**config.mk**
```make
export PLATFORM = asap7
export DESIGN_NAME = id_ex_pipe_reg
export DESIGN_NICKNAME = d
export VERILOG_FILES = /design/src/rtl/id_ex_pipe_reg.sv
export SDC_FILE = /design/constraint.sdc
export NUM_CORES = 1
export LEC_CHECK = 0
export ABC_AREA = 0
export BUFFER_PORTS_ARGS = -buffer_cell BUFx4_ASAP7_75t_R
export CELL_PAD_IN_SITES_DETAIL_PLACEMENT = 1
export CELL_PAD_IN_SITES_GLOBAL_PLACEMENT = 1
export CORE_UTILIZATION = 42
export CORNER = WC
export CTS_BUF_LIST = BUFx4_ASAP7_75t_R
export DETAILED_ROUTE_END_ITERATION = 6
export GPL_TIMING_DRIVEN = 0
export PLACE_DENSITY_LB_ADDON = 0.05
export SYNTH_ARGS = -nofsm -noshare
export SYNTH_HDL_FRONTEND = slang
export SYNTH_SLANG_ARGS = --single-unit
```
**constraint.sdc**
```tcl
# times in ps, capacitances in fF
create_clock -name clk_i -period 770 [get_ports clk_i]
set_input_delay 38.5 -clock clk_i [delete_from_list [all_inputs] [get_ports clk_i]]
set_output_delay 38.5 -clock clk_i [all_outputs]
set_load 5 [all_outputs]
```
**src/rtl/id_ex_pipe_reg.sv**
```systemverilog
// id_ex_pipe_reg: ID/EX pipeline register with stall hold, flush bubble and saturating event counters
module id_ex_pipe_reg #(
    parameter int DATA_W = 32,
    parameter int CNT_W  = 16
) (
    input  logic              clk_i,
    input  logic              rst_i,
    input  logic              stall_i,
    input  logic              flush_i,
    input  logic              RegWrite_i,
    input  logic              MemtoReg_i,
    input  logic              MemRead_i,
    input  logic              MemWrite_i,
    input  logic [1:0]        ALUOp_i,
    input  logic              ALUSrc_i,
    input  logic [DATA_W-1:0] PC_i,
    input  logic [DATA_W-1:0] RS1data_i,
    input  logic [DATA_W-1:0] RS2data_i,
    input  logic [DATA_W-1:0] Imm_i,
    input  logic [9:0]        funct_i,
    input  logic [4:0]        RS1addr_i,
    input  logic [4:0]        RS2addr_i,
    input  logic [4:0]        RDaddr_i,
    output logic              RegWrite_o,
    output logic              MemtoReg_o,
    output logic              MemRead_o,
    output logic              MemWrite_o,
    output logic [1:0]        ALUOp_o,
    output logic              ALUSrc_o,
    output logic [DATA_W-1:0] PC_o,
    output logic [DATA_W-1:0] RS1data_o,
    output logic [DATA_W-1:0] RS2data_o,
    output logic [DATA_W-1:0] Imm_o,
    output logic [9:0]        funct_o,
    output logic [4:0]        RS1addr_o,
    output logic [4:0]        RS2addr_o,
    output logic [4:0]        RDaddr_o,
    output logic              valid_o,
    output logic [CNT_W-1:0]  stall_cnt_o,
    output logic [CNT_W-1:0]  bubble_cnt_o
);
    // Stage contents: reset and flush both load an all-zero bubble, stall holds, else load from ID
    always_ff @(posedge clk_i) begin
        if (!rst_i || flush_i) begin
            RegWrite_o <= 1'b0;
            MemtoReg_o <= 1'b0;
            MemRead_o  <= 1'b0;
            MemWrite_o <= 1'b0;
            ALUOp_o    <= 2'b00;
            ALUSrc_o   <= 1'b0;
            PC_o       <= '0;
            RS1data_o  <= '0;
            RS2data_o  <= '0;
            Imm_o      <= '0;
            funct_o    <= '0;
            RS1addr_o  <= '0;
            RS2addr_o  <= '0;
            RDaddr_o   <= '0;
            valid_o    <= 1'b0;
        end else if (!stall_i) begin
            RegWrite_o <= RegWrite_i;
            MemtoReg_o <= MemtoReg_i;
            MemRead_o  <= MemRead_i;
            MemWrite_o <= MemWrite_i;
            ALUOp_o    <= ALUOp_i;
            ALUSrc_o   <= ALUSrc_i;
            PC_o       <= PC_i;
            RS1data_o  <= RS1data_i;
            RS2data_o  <= RS2data_i;
            Imm_o      <= Imm_i;
            funct_o    <= funct_i;
            RS1addr_o  <= RS1addr_i;
            RS2addr_o  <= RS2addr_i;
            RDaddr_o   <= RDaddr_i;
            valid_o    <= 1'b1;
        end
    end

    // Saturating stall counter: a flush in the same cycle is a bubble, not a stall
    always_ff @(posedge clk_i) begin
        if (!rst_i)
            stall_cnt_o <= '0;
        else if (stall_i && !flush_i && stall_cnt_o != '1)
            stall_cnt_o <= stall_cnt_o + 1'b1;
    end

    // Saturating bubble counter
    always_ff @(posedge clk_i) begin
        if (!rst_i)
            bubble_cnt_o <= '0;
        else if (flush_i && bubble_cnt_o != '1)
            bubble_cnt_o <= bubble_cnt_o + 1'b1;
    end
endmodule
```
Word-level counts from Yosys, hierarchy flattened:

Index checks and enable logic that the tools add are counted.
Widths: inputs -> output; s select.

* flip-flop bits (word level): 193
* input bits: 164
* output and inout port bits: 193
* logic and storage cells: 27

* add/subtract/negate cells: 2
* eq/ne operators: 2
* reductions and logical operators: 6

Operators with widths (number)
* $add 16x1->16 const B: 2
* $ne 16x16->1 const B: 2
* $logic_and 1x1->1: 3
* $logic_not 1->1: 2
* $logic_or 1x1->1: 1

Depth between registers and ports, before layout:

Gate-level depths: netlist of run 1.

* depth after elaboration: 3
* mapped depth: 8
* gate-level depth less buffers: 5

Worst setup path after synthesis of run 1:

No wires, ideal clock.

* path kind: register to register
* from: register stall_cnt_o[2]
* to: register stall_cnt_o[13]
* library setup time: 30.0 ps
* data arrival time: 401.3 ps
* data required time: 740.0 ps
* slack: 338.7 ps
* cell stages (with the launch flop): 6
* path buffers: 0
* period minus slack after synthesis: 431.3 ps
* cell sequence: DFFHQNx1 OR4x2 OR5x1 AO21x2 OR4x1 AOI21x1

* word-level cells in the longest chain between the ends: 2
* elaborated cells on any way between the ends: 3
* those cells by class: add/sub: 1; eq/ne: 1; reduce/logical: 1

RTL lines
* from (decl): line 39 `output logic [CNT_W-1:0] stall_cnt_o,`
* from (signal assigned): line 84 `stall_cnt_o <= stall_cnt_o + 1'b1;`
* parallel branches: the longest is 2 deep, another holds $add 16x1->16

Parallel ways; which one is timed is not known.
A chain may end at the register's enable or synchronous reset.

Worst setup path after layout of run 1:

Ends and elaborated chain as after synthesis.

==> flow_summary.yaml, run 1 <==
synth:
  ys_types: 26
  synth-seq-cells: 193
  synth_nets: 1209
  synthAdderAreaFrac: 0
  syn_area_per_cell_sq_um: 0.120
  ys_warn_count: 1
  synth_comb_area_leader: "buffers and inverters"
  ys_seq_area_frac: 0.448
  synthSimpleGateAreaFrac: 0.166
  synth_compound_area_frac: 0.176
  netlist_instances: 1045
  synthXorXnorAreaFrac: 0.0118
  syn_area_sq_um: 126
timing:
  period_share: 0.591
  fin_setup_tns_ps: 0
  rsz0062_at_grt: "no"
  finalWorstSetupSlack_ps: 315
  fmax_mhz: 2200
  min_period_ps: 455
  relSlewSlack: 0.726
  hold_violations: 0
  finClkSkew_ps: 10.0
  setup_violations: 0
  hold_ws_ps: 20.0
  finalMaxSlewViolations: 0
  tightest_slew_ps: 87.7
placed_design:
  placed_cell_area_sq_um: 166
  port_buffers: 355
  dpl.hpwl_um: 2560
  place_ws_ps: 318
  gp_congestion: 0.557
  place_inst: 1526
clock_network:
  post-cts-setup-buffer-count: 0
  cts_resized: 0
  htreeDepth: 4
  clk_pin_slew_ps: 48
  cts_tree: "built"
  cts_buffer_depth: 2
  clock_sinks: 193
  cts_buffers: 17
  ctsHoldBuffers: 2
  cts_root_buf: "BUFx4"
  clk_latency_ps: 118
floorplan:
  core_sq_um: 293
  rows: 63
  dieWidth_um: 19.3
  dieArea_sq_um: 373
  pin_count: 357
  initial_utilization: 0.429
  die_h_um: 19.3
detailed_routing:
  wl_um: 3240
  avgRoutedWirePerCell_um: 2.08
  drt_first_pass_iters: 4
  vias: 9607
  drt-initial-drc-count: 230
  viasPerCell: 6.15
  antenna_left: 0
  drc: 0
finish:
  final_cells: 1561
  multi_input_area_sq_um: 44.5
  layout_common_cells: "373 x BUFx4, 222 x BUFx2, 198 x INVx1"
  final_util: 0.576
  area.growth.synth_to_final_pct: 34.3
  diodes: 0
  final-seq-area_sq_um: 56.3
  layout_commonest_cell: "BUFx4"
  final_cell_area_sq_um: 169
  nFillCells: 2251
  drive_gt1_frac: 0.670
  nets: 1586
global_route:
  grt_max_degree: 17
  track_usage: 0.105
  grt_pass1_wl_um: 4870
  grt-ovfl-total: 0
  grt_pass1_vias: 9454
power:
  p_sw_uw: 128
  power.total_uw: 466
  p_seq_frac: 0.524
  p_int_uw: 336
  leakagePower_nw: 2670
  vdd.ir_drop.worst_uv: 1250
  p_comb_frac: 0.213
  swShare: 0.274
  p_clk_frac: 0.263
  pwr_density_cell_nw_per_um2: 2760
critical_path:
  crit_type: "reg -> reg"
  critPathCaptureType: "flop"
  crit_fanout: 7
  crit_required_ps: 870
  start_kind: "flop"
  cp_data_arrival_time_ps: 555
run_status:
  status: "completed"
hold_path:
  hp-class: "in -> reg"
job:
  drv_cap: 0
-- synth_stat cells --
master / instances / area [sq um]
OA21x2: 2 / 0.204
AO21x2: 1 / 0.102
OR5x1: 4 / 0.467
OAI21x1: 11 / 1.28
DFFHQNx1: 193 / 56.3
NOR2x1: 6 / 0.525
BUFx6f: 1 / 0.146
OR3x1: 9 / 0.787
AND3x1: 12 / 1.05
BUFx2: 219 / 16.0
AND2x2: 9 / 0.787
OR4x1: 17 / 1.74
XNOR2x1: 3 / 0.525
AOI211x1: 2 / 0.350
OR2x4: 1 / 0.117
OR2x2: 162 / 14.2
NAND2x1: 8 / 0.700
BUFx3: 2 / 0.175
NOR3x1: 1 / 0.160
AO21x1: 6 / 0.525
AND3x2: 1 / 0.102
OA211x2: 165 / 19.2
OR4x2: 2 / 0.233
XNOR2x2: 6 / 0.962
INVx1: 198 / 8.66
AOI21x1: 4 / 0.467
-- path summary, 6_finish.rpt --
| check | end | cells after the start | slack, ps | start |
|---|---|---|---|---|
| worst min-delay path | stall_cnt_o[7] | 5 | 20 | flush_i |
| worst max register to register | stall_cnt_o[13] | 5 | 315 | stall_cnt_o[2] |
| worst max-delay path | stall_cnt_o[13] | 5 | 315 | stall_cnt_o[2] |
| worst min register to register | stall_cnt_o[13] | 1 | 90 | stall_cnt_o[13] |
-- final cells by class --
type,count,area share
well taps,126,0.0218
clock inverters,14,0.00682
flip-flops and latches,193,0.333
clock buffers,18,0.0109
inverters,198,0.0513
repair buffers,358,0.216
multi-input cells,432,0.264
plain buffers,222,0.0965
-- flip-flops by register name (all words and copies together) (netlist names) --
register / cells
RDaddr_o: 5
RS1data_o: 32
MemRead_o: 1
MemtoReg_o: 1
stall_cnt_o: 16
bubble_cnt_o: 16
funct_o: 10
ALUSrc_o: 1
PC_o: 32
valid_o: 1
RegWrite_o: 1
RS2data_o: 32
Imm_o: 32
MemWrite_o: 1
RS2addr_o: 5
RS1addr_o: 5
ALUOp_o: 2
-- worst max-delay path: stages, from the launching register on --
cell and delay [ps]:
DFFHQNx1 110, OR4x2 96, OR5x1 87, AO21x2 55, OR4x1 69, AOI21x1 21
-- per-layer routing --
| layer | global-route usage | vias up | wire, um |
|---|---|---|---|
| M1 | - | 3905 | - |
| M2 | 0.218 | 4928 | 1210 |
| M3 | 0.200 | 556 | 1420 |
| M4 | 0.0530 | 218 | 352 |
| M5 | 0.0486 | 0 | 257 |
| M6 | 0 | 0 | 0 |
| M7 | 0 | - | 0 |
-- power by group through the flow --
| stage | Combinational, mW | Clock [mW] | Sequential [mW] |
|---|---|---|---|
| global route | 0.103 | 0.132 | 0.245 |
| global placement | 0.0988 | 0 | 0.255 |
| floorplan | 0.0602 | 0 | 0.254 |
| detailed placement | 0.0994 | 0 | 0.255 |
| CTS | 0.100 | 0.125 | 0.245 |
| finish | 0.0992 | 0.123 | 0.245 |
-- cell families (layout without fill, tap and decap cells) --
family                    count (synthesis)  after routing
buffers and inverters                   420            810
DFF                                     193            193
xor gates and xnor gates                  9              9
AOI/OAI and AO/OA                       191            191
and+or+nand+nor                         232            232
Note: power is estimated with default switching activity, not from simulation.
==> run 2, diff against run 1 <==
CORE_UTILIZATION = 35   (was 42)
clock period = 400 ps   (was 770 ps; I/O delays follow)
==> run 2 against run 1 <==
- the flow now finishes with violations (setup timing)
- sequential share of layout area is 2.2 points lower
- worst hold slack lost 9.9 ps
- non-clock buffer count rose by 152
- total power increased by 95%
- sequential cell count unchanged
- die area increased by 18%
- largest cell class is now non-clock buffers
==> flow_summary.yaml, run 2 (synthesized netlist as in run 1, its figures left out) <==
timing:
  min_period_ps: 422
  finalWorstSetupSlack_ps: -21.9
  setup_violations: 7
  relSlewSlack: 0.719
  finClkSkew_ps: 8.59
  finalMaxSlewViolations: 0
  rsz0062_at_grt: "yes"
  tightest_slew_ps: 89.8
  hold_violations: 0
  fmax_mhz: 2370
  period_share: 1.05
power:
  p_sw_uw: 250
  pwr_density_cell_nw_per_um2: 5020
  vdd.ir_drop.worst_uv: 2380
  p_clk_frac: 0.255
  p_seq_frac: 0.518
  leakagePower_nw: 2850
  swShare: 0.275
  p_comb_frac: 0.227
  p_int_uw: 655
floorplan:
  pin_count: 357
  core_sq_um: 352
  rows: 69
  die_h_um: 21.0
  initial_utilization: 0.357
  dieArea_sq_um: 439
  dieWidth_um: 21.0
finish:
  final_cells: 1725
  diodes: 0
  nFillCells: 2645
  final_cell_area_sq_um: 181
  nets: 1738
  area.growth.synth_to_final_pct: 43.8
  layout_common_cells: "372 x BUFx4, 368 x BUFx2, 198 x INVx1"
  layout_commonest_cell: "BUFx4"
  drive_gt1_frac: 0.704
detailed_routing:
  wl_um: 3480
  vias: 10273
  viasPerCell: 5.96
  drt-initial-drc-count: 245
  drt_first_pass_iters: 4
  antenna_left: 0
  drc: 0
  avgRoutedWirePerCell_um: 2.02
placed_design:
  place_inst: 1538
  port_buffers: 355
  gp_congestion: 0.556
  dpl.hpwl_um: 2590
  placed_cell_area_sq_um: 166
global_route:
  grt_pass1_vias: 9577
  grt_max_degree: 17
  track_usage: 0.0920
  grt_pass1_wl_um: 4990
  grt-ovfl-total: 0
critical_path:
  start_kind: "flop"
  crit_fanout: 5
  crit_type: "reg -> reg"
  crit_family: "simple AND/OR/NAND/NOR gates"
  crit_required_ps: 493
  max_stage_delay_ps: 95
  crit_buf_inv: 0
  cp_data_arrival_time_ps: 515
  critPathCaptureType: "flop"
  crit_path_top_delay_cell: "DFFHQNx1"
  crit_chain: "OR4x2, OR5x1, AO21x2, OR4x1, AOI21x1"
hold_path:
  hp-class: "in -> reg"
clock_network:
  cts_buffer_depth: 2
  clk_latency_ps: 117
  cts_root_buf: "BUFx4"
  clock_sinks: 193
  htreeDepth: 4
  clk_pin_slew_ps: 46
  cts_tree: "built"
  cts_buffers: 17
run_status:
  violations: "setup timing"
  status: "finished with violations"
job:
  drv_cap: 0
run 2: cell count changes in the layout (fill, tap and decap cells not counted), moves of 2 or more:
cell / delta
AO21x1: -3
BUFx2: +146
INVx4: +2
AO21x2: +3
BUFx3: +3
BUFx6f: +3
INVx6: -3
run 2: repair_timing:
action,4_1_cts,5_1_grt
hold endpoints to repair,13,115
hold buffers,3,115
setup buffers,26,12
cloned,0,0
pin swaps,9,9
gates resized for setup,4,3
setup endpoints to repair,16,16
run 2: layer usage:
layer / wire, um / track usage / vias up
M6: 0 / 0 / 0
M1: - / - / 4210
M7: 0 / 0 / -
M3: 1520 / 0.163 / 562
M2: 1320 / 0.190 / 5279
M4: 406 / 0.0555 / 218
M5: 241 / 0.0480 / 4
run 2: layout make-up:
cell class	instances	area [sq um]	share of cell area
Inverter	198	8.66	0.0479
Tap cell	138	4.02	0.0223
Multi-Input combinational cell	432	44.7	0.247
Sequential cell	193	56.3	0.311
Buffer	221	16.2	0.0897
Clock buffer	17	1.74	0.00960
Clock inverter	15	1.36	0.00750
Timing Repair Buffer	511	47.9	0.265
run 2: path summary, 6_finish.rpt:
kind / startpoint / to / slack (ps) / cells after the start
setup / recovery: stall_cnt_o[0] / stall_cnt_o[13] / -22 / 5
hold / removal: RS1addr_i[1] / RS1addr_o[1] / 10 / 4
hold reg to reg: stall_cnt_o[13] / stall_cnt_o[13] / 92 / 1
setup reg to reg: stall_cnt_o[0] / stall_cnt_o[13] / -22 / 5
run 2: per-stage QoR:
stage / setup slack (ps) / setup TNS, ps / utilization / hold WS, ps / power, mW
final: -21.9 / -77.2 / 0.513 / 10.1 / 0.908
after CTS: -19.5 / -75.7 / 0.487 / 0.550 / 0.901
after detailed placement: -42.0 / -1010 / 0.472 / 90.7 / 0.680
after floorplan: -24.0 / -102 / - / 62.9 / 0.604
after global placement: -43.5 / -869 / 0.472 / 89.2 / 0.679
after global routing: -32.0 / -166 / 0.513 / 0.0356 / 0.938
run 2: worst register-to-register path, delay by kind of cell, from the launching register on:
family	cells	stage delay, ps
compound gates	2	75
flops	1	95
simple gates	3	228
run 2: power by group through the flow:
stage	sequential, mW	clock, mW	combinational (mW)
after floorplan	0.489	0	0.115
after CTS	0.470	0.239	0.192
after global routing	0.471	0.252	0.215
after detailed placement	0.490	0	0.190
after global placement	0.489	0	0.190
final	0.470	0.231	0.206
==> run 3, diff against run 2 <==
CORE_UTILIZATION = 39   (was 35)
clock period = 480 ps   (was 400 ps; I/O delays follow)
==> run 3 against run 2 <==
- the flow now finishes without violations
- non-clock buffer count is 150 lower
- cell area shrank 6.5%
- sequential share of layout area increased by 2.2 points
- die area is 9.3% lower
- critical path depth stayed put
- via count is 6.9% lower
- utilization increased by 1.6 points
- routed wire length shrank 8.0%
- global-route usage is 0.53 points higher
- total power fell by 18%
- critical path type unchanged
- critical endpoint unchanged
==> flow_summary.yaml, run 3 (synthesized netlist as in run 1, its figures left out) <==
floorplan:
  rows: 66
  initial_utilization: 0.394
  core_sq_um: 319
  dieArea_sq_um: 398
  dieWidth_um: 20.0
  pin_count: 357
  die_h_um: 20.0
detailed_routing:
  vias: 9561
  viasPerCell: 6.11
  drt_first_pass_iters: 4
  drc: 0
  wl_um: 3200
  antenna_left: 0
  drt-initial-drc-count: 218
  avgRoutedWirePerCell_um: 2.05
timing:
  tightest_slew_ps: 88.5
  rsz0062_at_grt: "no"
  hold_violations: 0
  finalMaxSlewViolations: 0
  setup_violations: 0
  fin_setup_tns_ps: 0
  period_share: 0.939
  finClkSkew_ps: 9.57
  fmax_mhz: 2220
  relSlewSlack: 0.723
  min_period_ps: 451
power:
  pwr_density_cell_nw_per_um2: 4390
  vdd.ir_drop.worst_uv: 1600
  leakagePower_nw: 2670
  power.total_uw: 741
clock_network:
  cts_tree: "built"
  htreeDepth: 4
  cts_buffer_depth: 2
  cts_resized: 0
  cts_buffers: 17
  cts_root_buf: "BUFx4"
  clock_sinks: 193
  clk_pin_slew_ps: 46
  clk_latency_ps: 116
global_route:
  grt_pass1_wl_um: 4910
  grt-ovfl-total: 0
  grt_max_degree: 17
  track_usage: 0.0973
  grt_pass1_vias: 9524
run_status:
  status: "completed"
critical_path:
  cp_data_arrival_time_ps: 550
  crit_type: "reg -> reg"
  crit_buf_inv: 0
  start_kind: "flop"
  crit_path_top_delay_cell: "DFFHQNx1"
  crit_family: "simple AND/OR/NAND/NOR gates"
  max_stage_delay_ps: 109
  crit_fanout: 7
  crit_required_ps: 579
  critPathCaptureType: "flop"
  crit_chain: "OR4x2, OR5x1, AO21x2, OR4x1, AOI21x1"
hold_path:
  hp-class: "in -> reg"
placed_design:
  port_buffers: 355
  place_inst: 1532
  dpl.hpwl_um: 2510
  gp_congestion: 0.568
finish:
  final_cells: 1566
  drive_gt1_frac: 0.669
  final_util: 0.529
  area.growth.synth_to_final_pct: 34.4
  diodes: 0
  layout_commonest_cell: "BUFx4"
  nets: 1588
  layout_common_cells: "375 x BUFx4, 224 x BUFx2, 198 x INVx1"
job:
  drv_cap: 0
## run 3: path summary, 6_finish.rpt
path | cells past startpoint | from | to | slack [ps]
setup reg to reg | 5 | stall_cnt_o[2] | stall_cnt_o[13] | 29
hold reg to reg | 1 | stall_cnt_o[13] | stall_cnt_o[13] | 89
setup / recovery | 5 | stall_cnt_o[2] | stall_cnt_o[13] | 29
hold / removal | 4 | funct_i[0] | funct_o[0] | 15
## run 3: layout make-up
cell class / instances / area, sq um
fillers: 2348 / 150
well taps: 132 / 3.85
inverters: 198 / 8.66
plain buffers: 222 / 16.3
clock buffers: 20 / 2.04
multi-input cells: 432 / 44.5
repair buffers: 360 / 36.6
flip-flops and latches: 193 / 56.3
clock inverters: 9 / 0.787
## run 3: per-stage QoR
step,hold WS (ps),worst slack [ps],cell area (sq um)
2_1_floorplan,66.9,48.7,126
3_3_place_gp,89.4,26.4,166
3_5_place_dp,90.5,28.4,166
4_1_cts,10.7,30.2,169
5_1_grt,4.80,18.0,169
6_report,15.5,29.3,169
## run 3: power by group
part	internal, mW	switching, mW	total, mW
logic	0.0876	0.0679	0.158
clock network	0.0661	0.125	0.192
registers	0.388	0.00405	0.392
## run 3: what timing repair did
item,in CTS,in global routing
endpoints found under the hold margin,13,0
hold buffers,5,0
setup buffers,0,0
## run 3: metal layers
| metal | wire (um) | up-vias | track usage |
|---|---|---|---|
| M1 | - | 3907 | - |
| M2 | 1260 | 4911 | 0.210 |
| M3 | 1330 | 526 | 0.170 |
| M4 | 327 | 213 | 0.0496 |
| M5 | 282 | 4 | 0.0542 |
| M6 | 0 | 0 | 0 |
| M7 | 0 | - | 0 |
## run 3: tightest hold or removal path, cell delays in order
cell	delay, ps
BUFx4	27
OR2x2	24
OA211x2	31
BUFx2	24
